File: src/rtl/hb_interp2_serial.sv
// Polyphase x2 halfband interpolator sharing one multiplier between the pair MAC and the centre tap.
// Each accepted sample yields an even-phase output followed by an odd-phase output over valid/ready.
module hb_interp2_serial #(
   parameter int WIDTH  = 18,
   parameter int COEF_W = 18,
   parameter int NTAPS  = 15,
   parameter int ROUND  = 1,
   localparam int NU    = (NTAPS + 1) / 4,
   localparam int AW    = $clog2(NU + 1)
) (
   input  logic              sys_clk,
   input  logic              reset,
   input  logic [WIDTH-1:0]  in_data,
   input  logic              in_valid,
   output logic              in_ready,
   output logic [WIDTH-1:0]  out_data,
   output logic              out_valid,
   input  logic              out_ready,
   input  logic              bypass,
   input  logic              coef_we,
   input  logic [AW-1:0]     coef_addr,
   input  logic [COEF_W-1:0] coef_wdata,
   output logic              coef_err,
   output logic              sat_flag,
   input  logic              sat_clr
);

   localparam int D      = (NTAPS + 1) / 2;
   localparam int CI     = (NTAPS - 3) / 4;
   localparam int CW     = $clog2(NU + 1);
   localparam int PRE_W  = WIDTH + 1;
   localparam int PROD_W = PRE_W + COEF_W;
   localparam int ACC_W  = WIDTH + COEF_W + $clog2(NU) + 1;
   localparam int XW     = ACC_W + 1;
   localparam int SH     = COEF_W - 2;

   localparam logic signed [XW-1:0] RND  = (ROUND != 0) ? (XW'(1) << (COEF_W - 3)) : XW'(0);
   localparam logic signed [XW-1:0] MAXV = (XW'(1) << (WIDTH - 1)) - XW'(1);
   localparam logic signed [XW-1:0] MINV = -(XW'(1) << (WIDTH - 1));
   localparam logic [COEF_W-1:0]    HC_RST = (COEF_W'(1) << (COEF_W - 1)) - COEF_W'(1);

   if (NTAPS % 4 != 3) begin : g_bad_ntaps
      $error("hb_interp2_serial: NTAPS must satisfy NTAPS %% 4 == 3");
   end

   typedef enum logic [1:0] {
      S_IDLE,
      S_MAC,
      S_OUT_E,
      S_OUT_O
   } state_t;

   state_t                   state_q;
   logic [CW-1:0]            cnt_q;
   logic signed [ACC_W-1:0]  acc_q;
   logic                     byp_q;
   logic [WIDTH-1:0]         odd_q;
   logic [WIDTH-1:0]         out_data_q;
   logic                     out_valid_q;
   logic                     sat_q;
   logic                     coef_err_q;

   logic signed [WIDTH-1:0]  x_q [D];
   logic signed [COEF_W-1:0] hp_q [NU];
   logic signed [COEF_W-1:0] hc_q;

   logic                     accept;
   logic                     coef_ok;
   logic                     last_slot;
   logic                     sat_set;
   logic signed [PRE_W-1:0]  pair_sum [NU];
   logic signed [PRE_W-1:0]  pre_add;
   logic signed [COEF_W-1:0] mul_coef;
   logic signed [PROD_W-1:0] prod;
   logic [WIDTH:0]           even_res;
   logic [WIDTH:0]           odd_res;

   assign accept    = in_valid && (state_q == S_IDLE);
   assign coef_ok   = coef_we && (state_q == S_IDLE) && (coef_addr <= AW'(NU));
   assign last_slot = (state_q == S_MAC) && (cnt_q == CW'(NU));

   // Symmetric taps share a coefficient, so pre-add the mirrored samples.
   genvar gi;
   for (gi = 0; gi < NU; gi++) begin : g_pair
      assign pair_sum[gi] = PRE_W'(x_q[gi]) + PRE_W'(x_q[D-1-gi]);
   end

   // Slots 0..NU-1 feed the pair MAC; slot NU reuses the multiplier for the centre tap.
   always_comb begin
      pre_add  = PRE_W'(x_q[CI]);
      mul_coef = hc_q;
      for (int j = 0; j < NU; j++) begin
         if (cnt_q == CW'(j)) begin
            pre_add  = pair_sum[j];
            mul_coef = hp_q[j];
         end
      end
   end

   assign prod = pre_add * mul_coef;

   // Bit WIDTH of the result flags that clamping occurred.
   function automatic logic [WIDTH:0] scale_sat(input logic signed [ACC_W-1:0] v);
      logic signed [XW-1:0] r;
      r = (XW'(v) + RND) >>> SH;
      if (r > MAXV)
         return {1'b1, MAXV[WIDTH-1:0]};
      else if (r < MINV)
         return {1'b1, MINV[WIDTH-1:0]};
      else
         return {1'b0, r[WIDTH-1:0]};
   endfunction

   assign even_res = scale_sat(acc_q);
   assign odd_res  = scale_sat(ACC_W'(prod));
   assign sat_set  = last_slot && !byp_q && (even_res[WIDTH] || odd_res[WIDTH]);

   always_ff @(posedge sys_clk or posedge reset) begin
      if (reset) begin
         for (int i = 0; i < D; i++) x_q[i] <= '0;
      end else if (accept) begin
         x_q[0] <= $signed(in_data);
         for (int i = 1; i < D; i++) x_q[i] <= x_q[i-1];
      end
   end

   always_ff @(posedge sys_clk or posedge reset) begin
      if (reset) begin
         for (int j = 0; j < NU; j++) hp_q[j] <= '0;
         hc_q <= HC_RST;
      end else if (coef_ok) begin
         if (coef_addr == AW'(NU)) begin
            hc_q <= coef_wdata;
         end else begin
            for (int j = 0; j < NU; j++)
               if (coef_addr == AW'(j)) hp_q[j] <= coef_wdata;
         end
      end
   end

   always_ff @(posedge sys_clk or posedge reset) begin
      if (reset) begin
         coef_err_q <= 1'b0;
         sat_q      <= 1'b0;
      end else begin
         coef_err_q <= coef_we && !coef_ok;
         if (sat_set)
            sat_q <= 1'b1;
         else if (sat_clr)
            sat_q <= 1'b0;
      end
   end

   always_ff @(posedge sys_clk or posedge reset) begin
      if (reset) begin
         state_q     <= S_IDLE;
         cnt_q       <= '0;
         acc_q       <= '0;
         byp_q       <= 1'b0;
         odd_q       <= '0;
         out_data_q  <= '0;
         out_valid_q <= 1'b0;
      end else begin
         case (state_q)
            S_IDLE: begin
               if (accept) begin
                  byp_q   <= bypass;
                  acc_q   <= '0;
                  cnt_q   <= '0;
                  state_q <= S_MAC;
               end
            end
            S_MAC: begin
               if (last_slot) begin
                  out_data_q  <= byp_q ? x_q[0] : even_res[WIDTH-1:0];
                  odd_q       <= byp_q ? x_q[0] : odd_res[WIDTH-1:0];
                  out_valid_q <= 1'b1;
                  state_q     <= S_OUT_E;
               end else begin
                  acc_q <= acc_q + ACC_W'(prod);
                  cnt_q <= cnt_q + CW'(1);
               end
            end
            S_OUT_E: begin
               if (out_ready) begin
                  out_data_q <= odd_q;
                  state_q    <= S_OUT_O;
               end
            end
            S_OUT_O: begin
               if (out_ready) begin
                  out_valid_q <= 1'b0;
                  state_q     <= S_IDLE;
               end
            end
            default: state_q <= S_IDLE;
         endcase
      end
   end

   assign in_ready  = (state_q == S_IDLE);
   assign out_data  = out_data_q;
   assign out_valid = out_valid_q;
   assign coef_err  = coef_err_q;
   assign sat_flag  = sat_q;

endmodule

File: config.mk
export PLATFORM = ihp-sg13g2
export DESIGN_NAME = hb_interp2_serial
export DESIGN_NICKNAME = d
export VERILOG_FILES = /design/src/rtl/hb_interp2_serial.sv
export SDC_FILE = /design/constraint.sdc
export NUM_CORES = 2
export LEC_CHECK = 0
export BUFFER_PORTS_ARGS = -buffer_cell sg13g2_buf_2
export CAP_MARGIN = 20
export CORE_MARGIN = 25
export CORE_UTILIZATION = 61
export DETAILED_ROUTE_END_ITERATION = 10
export PLACE_DENSITY = 0.8
export SYNTH_ARGS = -nofsm -noshare
export SYNTH_HDL_FRONTEND = slang
export SYNTH_SLANG_ARGS = --single-unit
File: constraint.sdc
create_clock -name sys_clk -period 12.7 [get_ports sys_clk]
set_input_delay 2.54 -clock sys_clk [delete_from_list [all_inputs] [get_ports sys_clk]]
set_output_delay 2.54 -clock sys_clk [all_outputs]
set_load 0.01 [all_outputs]
* Word level (Yosys, flattened, before mapping)
Cells that the tools add are included.
** Operators by class
- $add $sub $neg :: 8
- Multipliers :: 1
- $lt $le $gt $ge :: 5
- Equality and inequality tests :: 16
- Multiplexer cells :: 33
- Bitwise logic cells :: 1
- Reductions and logical operators :: 28
** Operator list (number)
- 19-bit two-way mux :: 8
- 18-bit two-way mux :: 8
- 39-bit two-way mux :: 2
- 39-bit case mux with 2 select lines :: 1
- 18-bit by 18-bit adder with 19-bit output :: 4
- 39-bit by 17-bit adder with 40-bit output, second input constant :: 1
- 39-bit by 37-bit adder with 39-bit output :: 1
- 37-bit by 17-bit adder with 38-bit output, second input constant :: 1
- 19-bit by 18-bit multiplier with 37-bit output :: 1
- 18-bit case mux with 2 select lines :: 1
- 24-bit by 18-bit greater-than comparator with 1-bit output, second input constant :: 1
- 24-bit by 18-bit < comparator with 1-bit output, second input constant :: 1
- 22-bit by 18-bit greater-than comparator with 1-bit output, second input constant :: 1
- 22-bit by 18-bit < comparator with 1-bit output, second input constant :: 1
- 3-bit AND reduction :: 7
- 3-bit by 2-bit == test with 1-bit output, second input constant :: 4
- 2-bit two-way mux :: 4
- 2-bit inequality test, second input constant :: 4
- 2-bit case mux with 4 select lines :: 1
- 2-bit nonzero test :: 4
- 1-bit logical AND :: 7
- 3-bit by 1-bit == test with 1-bit output, second input constant :: 2
- 3-bit == test, second input constant :: 2
- 3-bit logical NOT :: 2
- 15 further kinds :: 23
** Word-level totals
- Bits in registers :: 318
- Input bits :: 46
- Word-level logic and storage cells :: 114

* Longest topological paths before layout
- Depth in word-level cells :: 13
- Gate-level depth with buffers :: 63
- Mapped depth without buffers :: 44

* Least setup slack after synthesis
OpenSTA, ideal clock, no wires.
- Path type :: register to register
- From :: register x_q[126] (netlist name)
- To :: register acc_q[37]
- Data arrival time :: 6.623 ns
- Required time :: 12.573 ns
- Setup slack :: 5.950 ns
- Stages on the path, launching flop included :: 58
- Period minus slack after synthesis :: 6.750 ns
- Path through :: dfrbpq_1 > buf_8 > a22oi_1 > buf_4 > o21ai_1 > a221oi_1 > buf_4 > a21oi_1 > a221oi_1 > mux2_1 > or4_1 > buf_1 > o21ai_1 > xnor2_1 > xor2_1 > xor2_1 > xnor2_1 > xnor2_1 > [... 22 more ...] > and2_1 > and2_1 > buf_4 > a21oi_2 > nor2_2 > nor3_1 > o21ai_1 > a221oi_1 > a21oi_1 > o21ai_1 > a221oi_1 > buf_4 > a221oi_1 > and3_2 > buf_8 > mux2_1 > xnor2_1 > o21ai_1
** Between the ends
- Cells in the longest elaborated chain, start to end :: 9
** Ends and longest elaborated chain
- start: declaration :: line 63 : logic signed [WIDTH-1:0] x_q [D];
- 18-bit by 18-bit adder with 19-bit output :: line 85 : assign pair_sum[gi] = PRE_W'(x_q[gi]) + PRE_W'(x_q[D-1-gi]);
- 19-bit two-way mux (4 in series) :: line 93 : if (cnt_q == CW'(j)) begin
- 19-bit by 18-bit multiplier with 37-bit output :: line 100 : assign prod = pre_add * mul_coef;
- 39-bit by 37-bit adder with 39-bit output :: line 180 : acc_q <= acc_q + ACC_W'(prod);
- 39-bit two-way mux :: line 174 : if (last_slot) begin
- 39-bit case mux with 2 select lines :: line 164 : case (state_q)
- end signal: assignment :: line 180
- end: declaration :: line 55 : logic signed [ACC_W-1:0] acc_q;
Every way passes these cells. The select of a mux whose other input is x is not followed.
A chain may end at the register's enable or synchronous reset.

* Final worst setup path
Ends and elaborated chain as after synthesis.

==> impl_metrics.yaml <==
run_status:
  status: "finished, final reports clean"
yosys:
  yosysTopAreaCellShare_pct: 20.79
  syn_inst: 6223
  netlist_area_mm2: 0.07493
  syn_avg_cell_area_um2: 12.04
  syn_nets: 6269
  synth_seq_cells: 318
  netlist_top_cells_area: "dfrbpq_1, xnor2_1, nand2_1, o21ai_1, a21oi_1"
  yosys.cell_types.count: 40
  yosysSeqAreaShare_pct: 20.79
  ys_warn_count: 1
  synth_top_cell_by_area: "dfrbpq_1"
floorplan:
  io_pins: 68
  core_area_mm2: 0.1217
  nWellTaps: 0
  start_util_pct: 61.58
  rows: 92
  dieArea_mm2: 0.1604
  die_w_um: 400.5
  die_h_um: 400.5
clock_tree:
  post-cts-setup-buffers: 0
  clk_latency_ns: 0.29
  h-tree-depth: 3
  cts_hold_buf: 0
  path_clk_slew_ns: 0.03
  numClockSinks: 318
  clockRootBuffer: "buf_16"
  clockBufferDepth: 3
  cts_tree: "built"
  cts_resized: 0
  numCtsBuffers: 49
placement:
  io_buffers: 67
  dpl.cell_count: 5858
  place_hpwl_mm: 141.2
  gp_congestion: 0.5613
  preCtsSetupSlack_ns: 3.782
sta:
  drv_fanout: 0
  setup_slack_ns: 3.528
  min_period_ns: 9.172
  setup_viol: 0
  clock_skew_ns: 0.009373
  rsz0062_at_grt: "no"
  setup_tns_ns: 0
  final_hold_viol_count: 0
  worst_pin_slew_ns: 0.8610
  clock.fmax_mhz: 109.0
  period_share_pct: 72.22
  relSlewSlack_pct: 65.66
  drv_slew: 0
setup_path:
  slowest_stage: "a221oi_1"
  cp-end-kind: "register"
  reg2reg_depth: 45
  critical_path_required_ns: 12.85
  ff2ff_setup_slack_ns: 3.53
  endpoint: "acc_q[37]"
  reg2reg_to: "acc_q[37]"
  worst-path-max-fanout: 8
  arrival_ns: 9.33
  path_class: "reg2reg"
  r2r_start: "x_q[126]"
  crit_start: "x_q[126]"
  critPathMaxStageDelay_ns: 0.66
  start_kind: "register"
  cpMostUsedCell: "a221oi_1"
drt:
  detail_route.wirelength.metal2_mm: 78.47
  postRouteAntennaNets: 0
  viasPerCell: 6.970
  detail_route.wl_per_cell_um: 28.76
  drtIter0Drc: 3221
  finalWirelength_mm: 170.0
  vias: 41190
  drc: 0
  wl_metal3_mm: 78.89
  wl_metal4_mm: 12.07
  drt_pass1_iterations: 5
min_path:
  hold_path.class: "reg2reg"
final_layout:
  final_cells: 5909
  area_delta_synth_final_pct: -1.666
  nFillCells: 6691
  nets: 5955
  final_cell_mix: "nand2_1, xnor2_1, o21ai_1, nor2_1, a21oi_1"
  diodes: 0
  final_common_cell: "nand2_1"
  drive_above_1_share_pct: 2.640
global_routing:
  grt-ovfl-total: 0
  grtUsageTotal_pct: 13.32
  grt_max_degree: 9
  grt_pass1_wl_mm: 259.5
  grt_pass1_vias: 38600
  antenna_found_initial: 0
flow_run:
  max_cap_violations: 0
## layout make-up
cell class | instances | area, um2 | area share, %
multi-input combinational | 4936 | 51700 | 70.16
sequential | 318 | 15580 | 21.14
timing repair buffer | 421 | 3177 | 4.312
clock buffer | 49 | 2223 | 3.016
inverter | 183 | 997.9 | 1.354
clock inverter | 2 | 10.89 | 0.01477
## cell families after synthesis
group | synth area share (%)
AOI/OAI and AO/OA | 19.86
buffers and inverters | 10.22
DFF | 20.79
muxes | 5.814
and+or+nand+nor | 27.04
xor gates and xnor gates | 16.27
## per-stage QoR
step	util [%]	cell area [um2]	hold slack, ns
finish	60.55	73680	0.2838
global route	60.55	73680	0.3034
CTS	60.55	73680	0.2829
detailed placement	58.71	71450	0.2755
global placement	58.71	71450	0.2684
floorplan	-	74930	0.2605
## critical path, delay by kind of cell, from the launching register on
family	cells	cell delay [ns]
simple gates	14	2.50
xor+xnor	5	1.02
buf+inv	2	0.39
flops	1	0.31
mux	1	0.17
compound gates	23	4.63
## worst min path at each step
| stage | slack [ns] | start | cells after the start | endpoint |
|---|---|---|---|---|
| after global routing | 0.30 | acc_q[21] | 2 | acc_q[21] |
| after CTS | 0.28 | acc_q[21] | 2 | acc_q[21] |
| after global placement | 0.27 | acc_q[21] | 2 | acc_q[21] |
| after floorplan | 0.26 | acc_q[21] | 2 | acc_q[21] |
| final | 0.28 | acc_q[21] | 2 | acc_q[21] |
| after detailed placement | 0.28 | hc_q[9] | 2 | hc_q[9] |
## synth_stat cells, drive strengths merged
| library cell | number |
|---|---|
| a21o | 161 |
| a21oi | 492 |
| a221oi | 124 |
| a22oi | 123 |
| and2 | 130 |
| and3 | 44 |
| and4 | 18 |
| buf | 786 |
| dfrbpq | 318 |
| inv | 183 |
| mux2 | 238 |
| mux4 | 1 |
| nand2 | 754 |
| nand2b | 120 |
| nand3 | 170 |
| nand3b | 32 |
| nand4 | 79 |
| nor2 | 556 |
| nor2b | 116 |
| nor3 | 141 |
| nor4 | 53 |
| o21ai | 569 |
| or2 | 119 |
| or3 | 38 |
| or4 | 18 |
| xnor2 | 599 |
| xor2 | 241 |
## state kept, by name (all words and copies together) (netlist names)
register   count
coef_err       1
acc_q         39
hp_q          72
state_q        2
odd_q         18
out_valid      1
out_data      18
sat_flag       1
byp_q          1
cnt_q          3
hc_q          18
x_q          144
## layer usage
metal / track usage (%) / share of wire (%) / vias up
Metal4: 0.8765 / 7.1 / 51
Metal5: 0.05296 / 0.30 / -
Metal1: - / - / 20370
Metal2: 30.67 / 46 / 18980
Metal3: 22.47 / 46 / 1794
Power is left out: the tool's default activity adds up to more than one toggle a clock period on the data nets, which glitch-free logic cannot reach.
